File: config.mk
export PLATFORM = asap7
export DESIGN_NAME = inst_mem_responder_flat
export DESIGN_NICKNAME = d
export VERILOG_FILES = /design/src/rtl/inst_if_pkg.sv /design/src/rtl/inst_mem_responder_if.sv /design/src/rtl/imem_delay_cnt.sv /design/src/rtl/inst_mem_responder.sv /design/src/flat_wrapper.sv
export SDC_FILE = /design/constraint.sdc
export NUM_CORES = 1
export LEC_CHECK = 0
export ABC_CLOCK_PERIOD_IN_PS = 370
export BUFFER_PORTS_ARGS = -buffer_cell BUFx2_ASAP7_75t_R
export CAP_MARGIN = 20
export CORE_AREA = 1 1 13 13.2
export CORNER = TC
export CTS_CLUSTER_DIAMETER = 5
export DETAILED_ROUTE_END_ITERATION = 10
export DIE_AREA = 0 0 14 14.2
export GPL_ROUTABILITY_DRIVEN = 1
export PLACE_DENSITY = 0.77
export SLEW_MARGIN = 30
export SYNTH_ARGS = -nofsm -noshare
export SYNTH_HDL_FRONTEND = slang
export SYNTH_SLANG_ARGS = --single-unit
File: constraint.sdc
# times in ps, capacitances in fF
create_clock -name clk -period 370 [get_ports clk]
set_input_delay 74 -clock clk [delete_from_list [all_inputs] [get_ports clk]]
set_output_delay 74 -clock clk [all_outputs]
set_load 1 [all_outputs]
File: src/rtl/inst_if_pkg.sv
// Shared definitions for the instruction-memory responder: FSM encodings,
// the error instruction word and the width of the delay fields.
package inst_if_pkg;

  localparam int DLY_W = 4;

  typedef logic [DLY_W-1:0] dly_t;

  localparam logic [31:0] ERR_INST = 32'h0000_0000;

  // One-hot state encodings
  localparam logic [5:0] S_IDLE    = 6'b000001;
  localparam logic [5:0] S_REQ_DLY = 6'b000010;
  localparam logic [5:0] S_READ    = 6'b000100;
  localparam logic [5:0] S_CAPT    = 6'b001000;
  localparam logic [5:0] S_RSP_DLY = 6'b010000;
  localparam logic [5:0] S_RESP    = 6'b100000;

endpackage

File: src/rtl/inst_mem_responder_if.sv
// Fetch request/response handshake between an instruction initiator (master)
// and the memory responder (slave).
interface inst_mem_responder_if;

  logic [31:0] PC;
  logic        Inst_Req_Valid;
  logic        Inst_Req_Ready;
  logic [31:0] Instruction;
  logic        Inst_Valid;
  logic        Inst_Ready;

  modport master (
    output PC, Inst_Req_Valid, Inst_Ready,
    input  Inst_Req_Ready, Instruction, Inst_Valid
  );

  modport slave (
    input  PC, Inst_Req_Valid, Inst_Ready,
    output Inst_Req_Ready, Instruction, Inst_Valid
  );

endinterface

File: src/rtl/imem_delay_cnt.sv
// Loadable down-counter with zero flag, shared by the request and response
// delay phases. Load has priority; decrement saturates at zero.
module imem_delay_cnt
  import inst_if_pkg::*;
(
  input  logic clk,
  input  logic rst,
  input  logic load,
  input  dly_t load_val,
  input  logic dec,
  output dly_t count,
  output logic zero
);

  // NOTE: sequential state is always updated with <= so every flop samples
  // pre-edge values regardless of block evaluation order.
  always_ff @(posedge clk) begin
    if (rst)
      count <= '0;
    else if (load)
      count <= load_val;
    else if (dec && (count != '0))
      count <= count - dly_t'(1);
  end

  assign zero = (count == '0);

endmodule

File: src/rtl/inst_mem_responder.sv
// Single-outstanding instruction fetch responder with programmable request
// and response delays in front of a word-addressed backing memory.
module inst_mem_responder
  import inst_if_pkg::*;
#(
  parameter int ADDR_WIDTH = 14
) (
  input  logic                  clk,
  input  logic                  rst,
  inst_mem_responder_if.slave   bus,
  output logic [ADDR_WIDTH-1:0] mem_addr,
  output logic                  mem_ren,
  input  logic [31:0]           mem_rdata,
  input  dly_t                  cfg_req_delay,
  input  dly_t                  cfg_resp_delay,
  output logic                  addr_err,
  output logic [31:0]           resp_cnt
);

  logic [5:0]            state, state_nx;
  logic [ADDR_WIDTH+1:0] pc_q;
  logic [31:0]           data_q;
  logic [31:0]           resp_cnt_q;
  logic                  req_ready, resp_valid, req_hs, rsp_hs, misaligned;
  logic                  cnt_load, cnt_dec, cnt_zero;
  dly_t                  cnt_val, cnt;
  logic                  unused_pc_hi;

  // Upper PC bits select nothing: fetches wrap modulo the memory size.
  assign unused_pc_hi = ^bus.PC[31:ADDR_WIDTH+2];

  assign misaligned = (pc_q[1:0] != 2'b00);
  assign req_ready  = !rst && (((state == S_IDLE) && (cfg_req_delay == '0)) ||
                               ((state == S_REQ_DLY) && cnt_zero));
  assign resp_valid = (state == S_RESP);
  assign req_hs     = bus.Inst_Req_Valid && req_ready;
  assign rsp_hs     = resp_valid && bus.Inst_Ready;

  assign bus.Inst_Req_Ready = req_ready;
  assign bus.Inst_Valid     = resp_valid;
  assign bus.Instruction    = resp_valid ? data_q : '0;
  assign mem_ren            = (state == S_READ);
  assign mem_addr           = mem_ren ? pc_q[ADDR_WIDTH+1:2] : '0;
  assign resp_cnt           = resp_cnt_q;

  imem_delay_cnt u_cnt (
    .clk      (clk),
    .rst      (rst),
    .load     (cnt_load),
    .load_val (cnt_val),
    .dec      (cnt_dec),
    .count    (cnt),
    .zero     (cnt_zero)
  );

  always_comb begin
    // NOTE: every output of this block gets a default first, so no path can
    // leave one unassigned and infer a latch.
    state_nx = state;
    cnt_load = 1'b0;
    cnt_val  = cfg_req_delay;
    cnt_dec  = 1'b0;
    case (state)
      S_IDLE: begin
        if (bus.Inst_Req_Valid) begin
          if (cfg_req_delay == '0) begin
            state_nx = S_READ;
          end else begin
            cnt_load = 1'b1;
            state_nx = S_REQ_DLY;
          end
        end
      end
      S_REQ_DLY: begin
        if (!cnt_zero)                cnt_dec  = 1'b1;
        else if (bus.Inst_Req_Valid)  state_nx = S_READ;
        else                          state_nx = S_IDLE;
      end
      S_READ: state_nx = S_CAPT;
      S_CAPT: begin
        cnt_load = 1'b1;
        cnt_val  = cfg_resp_delay;
        state_nx = (cfg_resp_delay == '0) ? S_RESP : S_RSP_DLY;
      end
      S_RSP_DLY: begin
        cnt_dec = 1'b1;
        if (cnt <= dly_t'(1)) state_nx = S_RESP;
      end
      S_RESP: begin
        if (bus.Inst_Ready) state_nx = S_IDLE;
      end
      default: state_nx = S_IDLE;
    endcase
  end

  always_ff @(posedge clk) begin
    if (rst) begin
      state      <= S_IDLE;
      pc_q       <= '0;
      data_q     <= '0;
      addr_err   <= 1'b0;
      resp_cnt_q <= '0;
    end else begin
      state <= state_nx;
      if (req_hs) pc_q <= bus.PC[ADDR_WIDTH+1:0];
      // Misaligned fetches return the error word and latch the sticky flag.
      if (state == S_CAPT) begin
        data_q <= misaligned ? ERR_INST : mem_rdata;
        if (misaligned) addr_err <= 1'b1;
      end
      if (rsp_hs) resp_cnt_q <= resp_cnt_q + 32'd1;
    end
  end

endmodule

File: src/flat_wrapper.sv
// flat-port wrapper written by rule: the top's interface ports become plain ports
module inst_mem_responder_flat import inst_if_pkg::*;
#(
  parameter int ADDR_WIDTH = 14
)
  (clk, rst, mem_addr, mem_ren, mem_rdata, cfg_req_delay, cfg_resp_delay, addr_err, resp_cnt, bus_PC, bus_Inst_Req_Valid, bus_Inst_Ready, bus_Inst_Req_Ready, bus_Instruction, bus_Inst_Valid);
  inst_mem_responder_if bus_i ();
  input  logic clk;
  input  logic rst;
  output logic [ADDR_WIDTH-1:0] mem_addr;
  output logic mem_ren;
  input  logic [31:0] mem_rdata;
  input  dly_t cfg_req_delay;
  input  dly_t cfg_resp_delay;
  output logic addr_err;
  output logic [31:0] resp_cnt;
  input wire logic [$bits(bus_i.PC)-1:0] bus_PC;
  input wire logic [$bits(bus_i.Inst_Req_Valid)-1:0] bus_Inst_Req_Valid;
  input wire logic [$bits(bus_i.Inst_Ready)-1:0] bus_Inst_Ready;
  output wire logic [$bits(bus_i.Inst_Req_Ready)-1:0] bus_Inst_Req_Ready;
  output wire logic [$bits(bus_i.Instruction)-1:0] bus_Instruction;
  output wire logic [$bits(bus_i.Inst_Valid)-1:0] bus_Inst_Valid;
  assign bus_i.PC = bus_PC;
  assign bus_i.Inst_Req_Valid = bus_Inst_Req_Valid;
  assign bus_i.Inst_Ready = bus_Inst_Ready;
  assign bus_Inst_Req_Ready = bus_i.Inst_Req_Ready;
  assign bus_Instruction = bus_i.Instruction;
  assign bus_Inst_Valid = bus_i.Inst_Valid;
  inst_mem_responder #(.ADDR_WIDTH(ADDR_WIDTH)) u_core (.clk(clk), .rst(rst), .bus(bus_i), .mem_addr(mem_addr), .mem_ren(mem_ren), .mem_rdata(mem_rdata), .cfg_req_delay(cfg_req_delay), .cfg_resp_delay(cfg_resp_delay), .addr_err(addr_err), .resp_cnt(resp_cnt));
endmodule
## Word level (Yosys, flattened, before mapping)

Index checks and enable logic that the tools add are counted.

- Register bits: 91
- Input bits: 76
- Output and inout port bits: 82

- Add/subtract/negate cells: 2
- Magnitude comparators: 1
- Eq/ne operators: 10
- Multiplexer cells: 19
- Reduce and logical (&&, ||, !) cells: 16

Operators with widths:

| operator | count |
|---|---|
| 32-bit 2-to-1 mux | 2 |
| 6-bit one-hot mux with 6 select lines | 1 |
| 32-bit by 1-bit adder with 32-bit output, second input constant | 1 |
| 6-bit 2-to-1 mux | 5 |
| 14-bit 2-to-1 mux | 1 |
| 4-bit logical NOT | 3 |
| 4-bit 2-to-1 mux | 3 |
| 6-bit by 1-bit == test with 1-bit output, second input constant | 1 |
| 6-bit by 2-bit == test with 1-bit output, second input constant | 1 |
| 6-bit by 3-bit == test with 1-bit output, second input constant | 1 |
| 6-bit by 4-bit == test with 1-bit output, second input constant | 1 |
| 6-bit by 5-bit == test with 1-bit output, second input constant | 1 |
| 6-bit == test, second input constant | 1 |
| 1-bit logical AND | 6 |
| 3-bit 2-to-1 mux | 2 |
| 4-bit by 1-bit <= comparator with 1-bit output, second input constant | 1 |
| 2-bit by 1-bit != test with 1-bit output, second input constant | 2 |
| 2-bit != test, second input constant | 2 |
| 1-bit one-hot mux with 2 select lines | 2 |
| 4-bit AND reduction | 1 |
| 2-bit nonzero test | 2 |
| 4-bit nonzero test | 1 |
| 4-bit by 1-bit subtractor with 4-bit output, second input constant | 1 |
| 1-bit 2-to-1 mux | 3 |
| other kinds (3) | 3 |

## Depth between registers and ports, before layout

- Depth after elaboration: 6
- Mapped depth: 7
- Gate-level depth less buffers: 6

## Modules after synthesis

From an unflattened synthesis, not the netlist that was laid out.

- Cells, all modules: 562
- Area total of the unflattened synthesis: 69.751 um^2

By module, submodules not included:

| module | instances | cells an instance | area each (um^2) | sequential area each (um^2) |
|---|---|---|---|---|
| inst_mem_responder | 1 | 533 | 66.237 | 25.369 |
| imem_delay_cnt | 1 | 29 | 3.514 | 1.166 |

## Worst setup path before layout

No wires, ideal clock.

- Path kind: reg2out
- Start point: register u_core.state[2]
- End point: output port bus_Inst_Req_Ready
- Data arrival time: 224.1 ps
- Required time: 296.0 ps
- Setup slack: 71.9 ps
- Stages on the path, launching flop included: 7
- Buffers on the path: 2
- Cell sequence: DFFHQNx1 NAND2x1 OR4x1 OA22x2 BUFx4f BUFx4f NOR2x1

- Word-level cells in the longest chain between the ends: 4

RTL lines:

| item | RTL line | RTL |
|---|---|---|
| from (decl) | inst_mem_responder.sv:20 | `logic [5:0] state, state_nx;` |
| from (signal assigned) | inst_mem_responder.sv:104 | `state <= state_nx;` |
| 6-bit by 1-bit == test with 1-bit output / 6-bit by 2-bit == test with 1-bit output (equally long branches) | inst_mem_responder.sv:33, inst_mem_responder.sv:34 |  |
| 1-bit logical AND (on tied branches) | inst_mem_responder.sv:33, inst_mem_responder.sv:34 |  |
| 1-bit logical OR (*) | inst_mem_responder.sv:33 | `assign req_ready = !rst && (((state == S_IDLE) && (cfg_req_delay == '0)) \|\|` |
| 1-bit logical AND (*) | inst_mem_responder.sv:33 |  |
| to (decl) | flat_wrapper.sv:20 | `output wire logic [$bits(bus_i.Inst_Req_Ready)-1:0] bus_Inst_Req_Ready;` |

Every way passes the cells marked *; elsewhere a longest branch is shown, timed or not.

## Worst setup path after layout

- Start point: register u_core.state[2]
- End point: output port bus_Instruction[1]

- Word-level cells in the longest chain between the ends: 2

RTL lines:

| item | RTL line | RTL |
|---|---|---|
| 6-bit == test | inst_mem_responder.sv:35 | `assign resp_valid = (state == S_RESP);` |
| 32-bit 2-to-1 mux | inst_mem_responder.sv:41 | `assign bus.Instruction = resp_valid ? data_q : '0;` |
| to (decl) | flat_wrapper.sv:21 | `output wire logic [$bits(bus_i.Instruction)-1:0] bus_Instruction;` |

Every way passes these cells.

==> results.json <==
{
  "synth_area_sq_um": 70.5,
  "required_ps": 296,
  "p_leak_nw": 85.8,
  "fin_crit_ps": 368,
  "tns_ps": 0,
  "syn_to_final_growth_pct": 20.5,
  "netlist.area_leader.share_pct": 37.6,
  "num_vias": 5556,
  "syn_inst": 559,
  "clkLatencyLatePin_ps": 66,
  "overflow": 0,
  "row_count": 44,
  "drc_errors": 0,
  "clockBufferDepth": 2,
  "avgSynthCellArea_sq_um": 0.126,
  "start_kind": "flop",
  "final_area_sq_um": 85.0,
  "reg2reg_to": "u_core.resp_cnt[28]",
  "synth_most_common_cell": "DFFHQNx1",
  "ant_nets": 0,
  "grt_start_max_net_pins": 65,
  "worstMarginPinSlew_ps": 140,
  "initial_core_util_pct": 49.7,
  "syn_nets": 635,
  "dieArea_sq_um": 199,
  "ys_async_sr_fraction_pct": 0,
  "multi_input_area_sq_um": 37.7,
  "synth_common_cells": "DFFHQNx1, NOR2x1, INVx1, OA21x2, AND4x1",
  "hold-path-endpoint": "u_core.pc_q[5]",
  "ir_drop_mv": 2.75,
  "cp.arrival_ps": 294,
  "drv_cap": 0,
  "hpwl_um": 1080,
  "whs_path_depth": 2,
  "yosys-top-cells-area": "DFFHQNx1, NOR2x1, OA21x2, AND4x1, INVx1",
  "antenna_cells": 0,
  "ys_warn_count": 1,
  "final-max-slew-violation-count": 0,
  "power_density_mw_per_mm2": 8130,
  "rsz0062_at_grt": "true",
  "crit_fanout": 22,
  "path_clk_slew_ps": 27,
  "ys_types": 37,
  "cts_tree": "done",
  "gp_congestion": 0.588,
  "holdCritStartpoint": "bus_PC[5]",
  "r2r_slack_ps": 43,
  "synth_flop_cell": "DFFHQNx1",
  "hold_class": "in2reg",
  "r2r_cells": 6,
  "root_buffer": "BUFx4",
  "avgRoutedWirePerCell_um": 1.93,
  "cts_sinks": 91,
  "die_width_um": 14,
  "seq_area_frac_synth_pct": 37.6,
  "crit_type": "reg2out",
  "r2r-start": "u_core.state[2]",
  "grt_pass1_wl_um": 2410,
  "ys_ff_latch": 91,
  "global_route.usage.total_pct": 9.26,
  "fin_nets": 773,
  "final_util_pct": 59.9,
  "grt_pass1_vias": 5302,
  "finalSetupViolations": 0,
  "fillerInstances": 786,
  "fin_skew_ps": 4.35,
  "avgViaCountPerCell": 7.03,
  "cts_buffers": 9,
  "dr.pass1.iters": 3,
  "die_h_um": 14.2,
  "outcome": "finished, final reports clean",
  "ff_latch_area_sq_um": 26.6,
  "placed_area_sq_um": 81.1,
  "finalCritPeriodShare_pct": 99.6,
  "io_pins": 158,
  "final-hold-violation-count": 0,
  "end_kind": "output port",
  "max_freq_mhz": 2710,
  "htree_levels": 3,
  "core_sq_um": 142,
  "layout-drive-gt1-share_pct": 45.0,
  "finalWirelength_um": 1520,
  "slew_headroom_pct": 56.2,
  "portBuffers": 141,
  "yosys.area.top_type": "DFFHQNx1",
  "drtIter0Drc": 164
}
## placed cells by master (no fill, tap or decap), types with 10 or more instances in the layout
master,instances
AND2x2,32
AND3x1,23
AND4x1,40
AO21x1,30
AOI21x1,10
BUFx2,137
BUFx3,24
DFFHQNx1,90
INVx1,63
NAND2x1,11
NOR2x1,76
OA211x2,21
OA21x2,43
OR4x1,10
OR5x1,11
XNOR2x2,12
## logic make-up after synthesis
family	after synthesis	share of synthesized area, %
simple gates	235	33.0
compound gates	115	17.6
buf+inv	105	8.81
flops	91	37.6
xor+xnor	13	2.96
## critical path: stages (launching register included)
cell      delay (ps)
DFFHQNx1          72
NAND2x1           21
OR4x2             58
BUFx12f           28
NOR2x1            15
BUFx2             21
## routing by layer
layer,GRT usage [%],routed length (um),vias to the layer above
M5,4.37,97,0
M4,3.51,159,98
M6,0,0,0
M3,17.7,712,360
M7,0,0,-
M1,-,-,2197
M2,19.9,552,2901
## worst max-delay path by stage
stage	cells after the start	to	start
final	5	bus_Instruction[1]	u_core.state[2]
after global routing	5	bus_Instruction[3]	u_core.state[2]
after CTS	5	bus_Instruction[0]	u_core.state[2]
after detailed placement	5	mem_addr[11]	u_core.state[5]
after global placement	5	mem_addr[5]	u_core.state[5]
after floorplan	6	bus_Inst_Req_Ready	u_core.state[2]
## per-stage QoR
stage               cells  power [mW]  hold WS (ps)  setup WS, ps
floorplan             559       0.444          64.6          71.9
global placement      760       0.463          66.1          52.6
detailed placement    760       0.464          67.8          45.7
CTS                   782       0.682          23.0         -3.58
global route          790       0.709          20.4         -4.82
finish                790       0.691          25.2          1.62
## what timing repair did
item / in CTS / in global routing
pin swaps: 2 / 7
hold endpoints to repair: 0 / 0
setup buffers: 6 / 7
cloned: 0 / 1
setup endpoints to repair: 48 / 46
gates resized for setup: 4 / 11
hold buffers: 0 / 0
## where the power goes
group | internal [mW] | total, mW | switching, mW
sequential | 0.312 | 0.324 | 0.0125
clock | 0.120 | 0.220 | 0.0997
combinational | 0.0722 | 0.147 | 0.0748
## registers in the layout, summed over array words and instances, names as in the netlist
signal	cells
u_core.data_q	32
u_core.addr_err	1
u_core.resp_cnt	32
u_core.u_cnt.count	4
u_core.pc_q	16
u_core.state	6
## final cells by class
type                    count  area share (%)
clock inverters             1          0.0858
well taps                  88            3.02
flip-flops and latches     91            31.3
repair inverters            1          0.0686
repair buffers            163            14.9
multi-input cells         363            44.4
inverters                  68            3.60
clock buffers              15            2.66
No activity file was read; power rests on OpenSTA's default activity.
